--- src/rtl/param_bit_counter.sv ---
// Multi-mode bit counter: popcount of ones/zeros, leading or trailing zeros of a WIDTH-bit operand.
// Controller/datapath in one always_ff; start/done level handshake, one bit examined per clock.
module param_bit_counter #(
  parameter int WIDTH = 8,
  parameter int RW    = $clog2(WIDTH + 1)
) (
  input  logic             clock,
  input  logic             reset_b,
  input  logic             start,
  input  logic [WIDTH-1:0] data_in,
  input  logic [1:0]       mode,
  output logic             busy,
  output logic             done,
  output logic [RW-1:0]    result
);

  typedef enum logic [1:0] {S_IDLE, S_RUN, S_DONE} state_t;

  localparam logic [RW-1:0] FULL = RW'(WIDTH);
  localparam logic [RW-1:0] ONE  = RW'(1);

  state_t           state;
  logic [WIDTH-1:0] sreg;
  logic [1:0]       mode_q;

  always_ff @(posedge clock or negedge reset_b) begin
    if (!reset_b) begin
      state  <= S_IDLE;
      sreg   <= '0;
      mode_q <= 2'b00;
      result <= '0;
      busy   <= 1'b0;
      done   <= 1'b0;
    end else begin
      case (state)
        S_IDLE: begin
          if (start) begin
            // zero-popcount reuses the ones datapath on the inverted operand
            sreg   <= (mode == 2'b01) ? ~data_in : data_in;
            mode_q <= mode;
            result <= '0;
            state  <= S_RUN;
            busy   <= 1'b1;
          end
        end
        S_RUN: begin
          case (mode_q)
            2'b00, 2'b01: begin
              if (sreg == '0) begin
                state <= S_DONE;
                busy  <= 1'b0;
                done  <= 1'b1;
              end else begin
                result <= result + {{(RW-1){1'b0}}, sreg[0]};
                sreg   <= sreg >> 1;
              end
            end
            2'b11: begin
              if (sreg == '0) begin
                result <= FULL;
                state  <= S_DONE;
                busy   <= 1'b0;
                done   <= 1'b1;
              end else if (sreg[0]) begin
                state <= S_DONE;
                busy  <= 1'b0;
                done  <= 1'b1;
              end else begin
                result <= result + ONE;
                sreg   <= sreg >> 1;
              end
            end
            default: begin
              if (sreg == '0) begin
                result <= FULL;
                state  <= S_DONE;
                busy   <= 1'b0;
                done   <= 1'b1;
              end else if (sreg[WIDTH-1]) begin
                state <= S_DONE;
                busy  <= 1'b0;
                done  <= 1'b1;
              end else begin
                result <= result + ONE;
                sreg   <= sreg << 1;
              end
            end
          endcase
        end
        S_DONE: begin
          if (!start) begin
            state <= S_IDLE;
            done  <= 1'b0;
          end
        end
        default: begin
          state <= S_IDLE;
          busy  <= 1'b0;
          done  <= 1'b0;
        end
      endcase
    end
  end

endmodule

--- config.mk ---
export PLATFORM = asap7
export DESIGN_NAME = param_bit_counter
export DESIGN_NICKNAME = d
export VERILOG_FILES = /design/src/rtl/param_bit_counter.sv
export SDC_FILE = /design/constraint.sdc
export NUM_CORES = 1
export LEC_CHECK = 0
export BUFFER_PORTS_ARGS = -buffer_cell BUFx4_ASAP7_75t_R
export CAP_MARGIN = 20
export CORE_MARGIN = 2
export CORE_UTILIZATION = 45
export CORNER = BC
export CTS_CLUSTER_DIAMETER = 15
export DETAILED_ROUTE_END_ITERATION = 12
export PLACE_DENSITY = 0.69
export SLEW_MARGIN = 20
export SYNTH_ARGS = -nofsm -noshare
export SYNTH_HDL_FRONTEND = slang
export SYNTH_SLANG_ARGS = --single-unit
--- constraint.sdc ---
# times in ps, capacitances in fF
create_clock -name clock -period 178 [get_ports clock]
set_input_delay 8.9 -clock clock [delete_from_list [all_inputs] [get_ports clock]]
set_output_delay 8.9 -clock clock [all_outputs]
set_load 1 [all_outputs]
## Yosys cells after proc, flatten, opt, wreduce, memory -nomap -nowiden

Cells that the tools add are included.
Widths: inputs -> output; s select.

- Bits in writable memories: 0
- Memories: 0
- Register bits: 18
- ROM bits: 0
- Latch bits: 0
- Logic and storage cells: 84
- Bits of input ports: 13

- Order comparisons: 0
- Divide/modulo/power cells: 0
- $mul: 0
- Multiplexer cells: 42
- Equality and inequality tests: 16
- Add/subtract/negate cells: 2
- Reduce and logical (&&, ||, !) cells: 13
- Bitwise operators: 3
- Shift-type cells: 0

Operator list:

| operator | number |
|---|---|
| $mux 8 | 7 |
| $pmux 8 s2 | 2 |
| $reduce_and 5->1 | 5 |
| $mux 4 | 6 |
| $ne 4x4->1 const B | 4 |
| $pmux 4 s2 | 2 |
| $mux 2 | 7 |
| $mux 1 | 12 |
| $ne 3x3->1 const B | 3 |
| $logic_not 8->1 | 1 |
| $not 8->8 | 1 |
| $reduce_and 4->1 | 2 |
| $eq 2x1->1 const B | 3 |
| $ne 2x2->1 const B | 3 |
| $pmux 1 s3 | 2 |
| $pmux 2 s3 | 1 |
| $ne 5x5->1 const B | 1 |
| $add 4x1->4 | 1 |
| $add 4x1->4 const B | 1 |
| $eq 2x2->1 const B | 2 |
| $logic_not 2->1 | 2 |
| $pmux 1 s2 | 2 |
| $pmux 2 s2 | 1 |
| $not 1->1 | 2 |
| 3 further kinds | 3 |

## Longest topological paths before layout

Gate-level depths: netlist of run 1.

- Depth in word-level cells: 5
- Depth in mapped cells: 7
- Gate-level depth less buffers: 5

## Worst setup path before layout of run 1

No wires, ideal clock.

- Kind: register to register
- Start: reg sreg[0]
- End: reg sreg[3]
- Stages on the path, launching flop included: 7
- Setup time: 5.2 ps
- Arrival: 178.0 ps
- Setup slack: -5.2 ps
- Cells stage by stage: DFFASRHQNx1 > AND4x2 > AO32x1 > AO221x2 > BUFx6f > AOI211x1 > AO21x2

- Word-level cells in the longest chain between the ends: 3

RTL lines:

| what | RTL line | source |
|---|---|---|
| start, declared | 23 | `logic [WIDTH-1:0] sreg;` |
| start signal, assigned | 39 | `sreg <= (mode == 2'b01) ? ~data_in : data_in;` |
| start signal, assigned | 55 | `sreg <= sreg >> 1;` |
| start signal, assigned | 70 | `sreg <= sreg >> 1;` |
| $logic_not 8->1 | 49, 59, 74 |  |
| $ne 2x2->1 (no line) | n/a |  |
| $reduce_and 5->1 (no line) * | n/a |  |

Every way passes the cells marked *; elsewhere a longest branch is shown, timed or not.
A chain may end at the register's enable or synchronous reset.

## Worst setup path after layout of run 1

Same ends and word-level chain as after synthesis.

==> metrics.txt, run 1 <==
largest net degree at the start of global routing 19; number of hold violations in the final report 0; async set-reset flop share out of synthesis 1.000; Starting Density 0.4772; Detailed Route Iter0 Violations 60; post-synthesis simple-gate area fraction 0.1700; placed cells ~240; CP Capture Type register; most frequent cell after synthesis INVx1; Yosys cell types 29; CP Class reg -> reg; CP required roughly 210 ps; Worst-Skew Late Latency approximately 34 ps; max-slew violation count 0; Root Driver BUFx2; vias in the first global route around 1500; Fin Clk Skew 2.758 ps; Max-Cap Viols 0; die area approximately 110 sq um; xor/xnor cell area share of the yosys netlist 0.06738; Synth area leaders DFFASRHQNx1 (36%), AOI211x1 (6.4%), AO21x1 (6.0%); Post-layout nets between 200 and 250; Compound-Gate Fraction of Synth Area 0.3224; Synth Instances between 100 and 150; H-tree depth 1; RSZ-0062 raised after global routing yes; # clock sinks 18; diode count 0; WL per Instance around 1.7 microns; Layout Utilization 0.6408; Clock Tree Buf Depth 2; Die Wd around 11 microns; failing checks negative setup slack; Period minus WS final 180.7 ps; Final WS setup -2.695 ps; Port Buffers 18; Vias/cell roughly 6.4; Commonest cells post-synth INVx1 (22), DFFASRHQNx1 (18), AO21x1 (13); combinational family with the most area after synthesis compound AO/OA/AOI/OAI gates; register area share after synthesis 0.3583; Achievable Freq between 5000 and 6000 MHz; setup_tns -10.61 ps; worst-margin pin slew about 60 ps; grt ovf 0; period utilization 1.015; dominant synthesized flop cell DFFASRHQNx1; Clock transition at path regs 24 ps; dpl hpwl ~330 microns; status complete, but fails checks; post-synth top area cell DFFASRHQNx1; Die Ht 10.50 microns; CTS tree done; peak supply drop roughly 14 mV; Tightest Hold Check Type in -> reg; CTS Buf Count 3; Rows 23; Vias 1617; gr usage total 0.04592; power density over cell area roughly 48000 nW/um^2; yosys warns 1; Post-DRT Antenna Nets 0; Pleak between 10 and 15 nW; Mean Syn Cell Area approximately 0.13 sq um; Max transition margin 0.8118; Design Power 1.232 mW; Arr. time, crit path approximately 210 ps; Post-Syn Area 19.04 sq um; number of fill cells 228; share of layout cells above drive strength 1 0.4417; post-synth top area share 0.3583; Final setup viols 8; Final GP Congestion slightly above 0.5; CP startpoint kind register; Core Footprint approximately 40 sq um; count of state elements after synthesis 18; synth-to-layout area growth 34.31%; io pins 19; first-pass GRT wire length 678 microns; DRC Markers 0; DRT Pass-1 Iters 3; Layout Cells excl Fill ~250; Total Wirelength around 420 microns; adder-cell share of the synthesized area 0; CP max FO 7
==> area by class of cell <==
type,instances,area [sq um],share of cell area
clock buffers,4,0.3937,0.01539
multi-input cells,97,10.92,0.4270
tie cells,18,0.7873,0.03079
repair buffers,46,4.272,0.1670
well taps,46,1.341,0.05245
flip-flops and latches,18,6.823,0.2668
inverters,23,1.035,0.04048
==> sequential cells by signal, summed over array words and instances, names as in the netlist <==
| register | count |
|---|---|
| result | 4 |
| mode_q | 2 |
| busy | 1 |
| done | 1 |
| state | 2 |
| sreg | 8 |
==> cells in the final DEF, fill, tap and decap left out, types with 4 or more instances in the layout <==
cell         Yosys  layout
BUFx3            0      24
INVx1           22      22
DFFASRHQNx1     18      18
TIEHIx1          1      18
BUFx4            0      18
AO21x1          13      13
OA21x2           9       9
OR3x1            9       9
OA211x2          8       8
AOI211x1         7       7
XNOR2x2          6       6
BUFx2            3       6
AND3x1           5       5
OAI21x1          4       4
AND2x2           4       4
AO32x1           4       4
==> stage by stage <==
stage,hold WS (ps),instance area [sq um],setup slack (ps)
after floorplan,-8.004,19.79,-5.158
after global placement,18.18,24.49,-1.866
after detailed placement,18.12,24.49,-5.170
after CTS,1.905,25.34,-1.541
after global routing,0.9902,25.57,-6.824
final,1.808,25.57,-2.695
==> cell families after synthesis <==
logic type,count (synthesis)
AOI/OAI and AO/OA,53
xor gates and xnor gates,8
buffers and inverters,28
DFF,18
other,1
and+or+nand+nor,35
==> worst max-delay path, stage by stage (launching register included) <==
cell         delay [ps]
DFFASRHQNx1          55
AND4x2               35
AO32x1               22
AO221x2              34
AOI211x1             12
AO21x2               20
==> final timing paths <==
| path | from | end | slack (ps) | depth (start not counted) |
|---|---|---|---|---|
| setup / recovery | sreg[0] | sreg[3] | -3 | 5 |
| hold / removal | mode[0] | mode_q[0] | 2 | 4 |
| setup reg to reg | sreg[0] | sreg[3] | -3 | 5 |
| hold reg to reg | result[3] | result[3] | 40 | 1 |
| max in group asynchronous | reset_b | sreg[2] | 156 | 3 |
| min in group asynchronous | reset_b | result[2] | 6 | 3 |
==> where the power goes <==
part | internal, mW | leakage [nW] | switching [mW]
Combinational | 0.433 | 10.9 | 0.385
Sequential | 0.247 | 2.05 | 0.0684
Clock | 0.0481 | 0.283 | 0.0500
Total | 0.728 | 13.2 | 0.503
==> what timing repair did <==
item                                    in CTS  in global routing
resized for setup                            0                  3
cloned                                       1                  0
endpoints found under the setup margin       7                 11
hold endpoints to repair                    19                  0
setup buffers                                1                  1
pin swaps                                    4                  4
hold buffers                                 3                  0
==> layer usage <==
layer	vias to the layer above	share of wire	global-route usage	routed length [microns]
M3	86	0.52	0.09717	218
M5	0	0.041	0.01462	17
M1	623	-	-	-
M4	17	0.084	0.01531	35
M2	891	0.35	0.09446	146
M7	-	0	0	0
M6	0	0	0	0
No activity file was read; power rests on OpenSTA's default activity.
==> inputs of run 2 (changes only) <==
Settings changed: REMOVE_ABC_BUFFERS from default to 1, SLEW_MARGIN 20 to 5.
==> run 2 against run 1 <==
Sequential cell count unchanged. Clock skew decreased by 0.073 ps. Critical path depth grew 2. Count of clock-buffer cells in the layout decreased by 1. Wire length increased by 4.3%. The flow still finishes with violations (negative setup slack). Sequential power shrank 4%. Highest routed layer unchanged. Maximum frequency increased by 0.48%. Non-clock buffer count up 2. Via count grew 2.2%. Sequential share of layout area fell by 0.11 points. Global-route usage up 0.35 points. Utilization increased by 0.26 points.
==> metrics.txt, run 2 (same netlist as run 1, synthesis figures left out) <==
die area 110.3 sq um (unchanged); Post-DRT Antenna Nets 0 (unchanged); flop2flop setup slack -2 ps (about the same); Comb pwr share 0.700 (+0.036); Post-Place Setup Slack -5.450 ps (-0.2800 ps); H-tree depth 1 (unchanged); worst path cell trace BUFx6f > OR4x1 > OA211x2 > OA21x2 > BUFx3 > OA21x2 > AOI21x1; Final WS setup -1.827 ps (+0.8676 ps); Die Wd 10.50 microns (unchanged); Die Ht 10.50 microns (unchanged); Vias/cell 6.534 (+1.8%); worst-margin pin slew 64.88 ps (+4.653 ps); CP Capture Type register; share of layout cells above drive strength 1 0.4396 (-0.002134); Max transition margin 0.7972 (-0.01454); Final setup viols 3 (-5); grt ovf 0 (unchanged); io pins 19 (unchanged); diode count 0 (unchanged); Core Footprint 39.91 sq um (unchanged); CP max stage cell DFFASRHQNx1; internal power 0.7337 mW (+0.73%); number of hold violations in the final report 0 (unchanged); max-slew violation count 0 (unchanged); Arr. time, crit path 200 ps (-12 ps); Layout Cells excl Fill 253 (+0.40%); Clock transition at path regs 22 ps (-2 ps); CP Class reg -> reg; Detailed Route Iter0 Violations 59 (-1.7%); RSZ-0062 raised after global routing yes; Fin Clk Skew 2.685 ps (-0.07284 ps); commonest cells after routing, fill and taps aside BUFx3 (23), INVx1 (21), DFFASRHQNx1 (18), TIEHIx1 (18), BUFx4 (18); CTS tree done; placed cells 242 (unchanged); failing checks negative setup slack; Period minus WS final 179.8 ps (-0.8676 ps); synth-to-layout area growth 34.84%; Starting Density 0.4772 (unchanged); Final GP Congestion 0.5139 (+2.0%); Root Driver BUFx2; DRT Pass-1 Iters 4 (+1); # clock sinks 18 (unchanged); Total Wirelength 436 microns (+4.3%); Rows 23 (unchanged); switching portion of total power 0.4075 (-0.001085); gr usage total 0.04947 (+0.003545); Sequential Power Share 0.245 (-0.011); period utilization 1.010 (-0.004874); peak supply drop 13.40 mV (-1.6%); R2R cell count 7 (+2); CP required 198 ps (-11 ps); vias in the first global route 1520 (+0.60%); WHS Path Cells 4 (unchanged); WL per Instance 1.723 microns (+3.9%); most common cell after layout, fill and taps aside BUFx3; first-pass GRT wire length 710 microns (+4.7%); Post-layout nets 222 (+0.91%); largest net degree at the start of global routing 19 (unchanged); CP most frequent cell OA21x2; Tightest Hold Check Type in -> reg; CP max FO 5 (-2); Clock power frac 0.056 (-0.024); CP peak stage delay 45 ps (-10 ps); Hold EP mode_q[0]; Worst R2R Start state[0]; power density over cell area 48230 nW/um^2 (+0.15%); Clock Tree Buf Depth 2 (unchanged); status complete, but fails checks; Hold Startpoint mode[0]; Max-Cap Viols 0 (unchanged); r2r endpoint result[3]; DRC Markers 0 (unchanged); Vias 1653 (+2.2%); number of fill cells 224 (-1.8%); top flop regs sreg (8), result (4); Port Buffers 18 (unchanged); Achievable Freq 5561 MHz (+0.48%); Pleak 13.31 nW (+0.89%); CP startpoint kind register; dpl hpwl 342.1 microns (+4.8%); Worst-Skew Late Latency 33 ps (about the same); register with the most flip-flops sreg; P_sw 0.5047 mW (+0.28%); max FFs per register 8 (unchanged); CTS Buf Count 3 (unchanged)
## run 2: area by class of cell
| cell class | instances | area (sq um) | share of cell area |
|---|---|---|---|
| Inverter | 23 | 1.050 | 0.04089 |
| Multi-Input combinational cell | 97 | 10.80 | 0.4208 |
| Clock buffer | 3 | 0.2187 | 0.008518 |
| Sequential cell | 18 | 6.823 | 0.2658 |
| Tie cell | 18 | 0.7873 | 0.03066 |
| Timing Repair Buffer | 48 | 4.651 | 0.1811 |
| Tap cell | 46 | 1.341 | 0.05224 |
## run 2: timing repair
action | CTS | global route
hold endpoints to repair | 19 | 0
pin swaps | 5 | 10
gates cloned | 1 | 0
gates resized for setup | 0 | 1
hold buffers | 3 | 0
setup buffers | 3 | 1
setup endpoints to repair | 9 | 11
## run 2: power by group through the flow
| stage | logic [mW] | registers, mW | clock network (mW) |
|---|---|---|---|
| after floorplan | 0.512 | 0.338 | 0 |
| after global placement | 0.808 | 0.307 | 0 |
| after detailed placement | 0.818 | 0.308 | 0 |
| after CTS | 0.856 | 0.302 | 0.0696 |
| after global routing | 0.902 | 0.307 | 0.0735 |
| final | 0.867 | 0.303 | 0.0688 |
## run 2: stage by stage
stage | TNS (ps) | cell area (sq um) | hold slack (ps) | utilization | power (mW)
5_1_grt | -33.79 | 25.68 | 2.701 | 0.6434 | 1.283
3_3_place_gp | -4.435 | 24.73 | 18.29 | 0.6197 | 1.114
3_5_place_dp | -23.08 | 24.73 | 18.30 | 0.6197 | 1.126
6_report | -4.908 | 25.68 | 3.317 | 0.6434 | 1.238
4_1_cts | -4.594 | 25.57 | 2.813 | 0.6408 | 1.228
2_1_floorplan | -195.6 | 19.30 | -8.004 | - | 0.8508
## run 2: worst max-delay path: cells and delay by family, from the launching register on
family	cells	cell delay, ps
compound gates	4	65
flops	1	45
simple gates	1	23
buf+inv	2	31
## run 2: worst max path at each step
stage	slack (ps)	start	endpoint	cells past startpoint
6_report	-2	state[0]	result[3]	7
5_1_grt	-5	state[0]	result[0]	6
4_1_cts	-2	state[0]	result[0]	6
3_5_place_dp	-5	sreg[0]	sreg[4]	5
3_3_place_gp	-1	sreg[0]	sreg[4]	5
2_1_floorplan	-24	state[0]	result[1]	5
## run 2: layer usage
layer | track usage | share of wire | vias up | wire length, microns
M7 | 0 | 0 | - | 0
M4 | 0.01422 | 0.10 | 13 | 44
M3 | 0.1011 | 0.49 | 102 | 214
M2 | 0.1073 | 0.37 | 912 | 163
M1 | - | - | 626 | -
M6 | 0 | 0 | 0 | 0
M5 | 0.01650 | 0.032 | 0 | 14
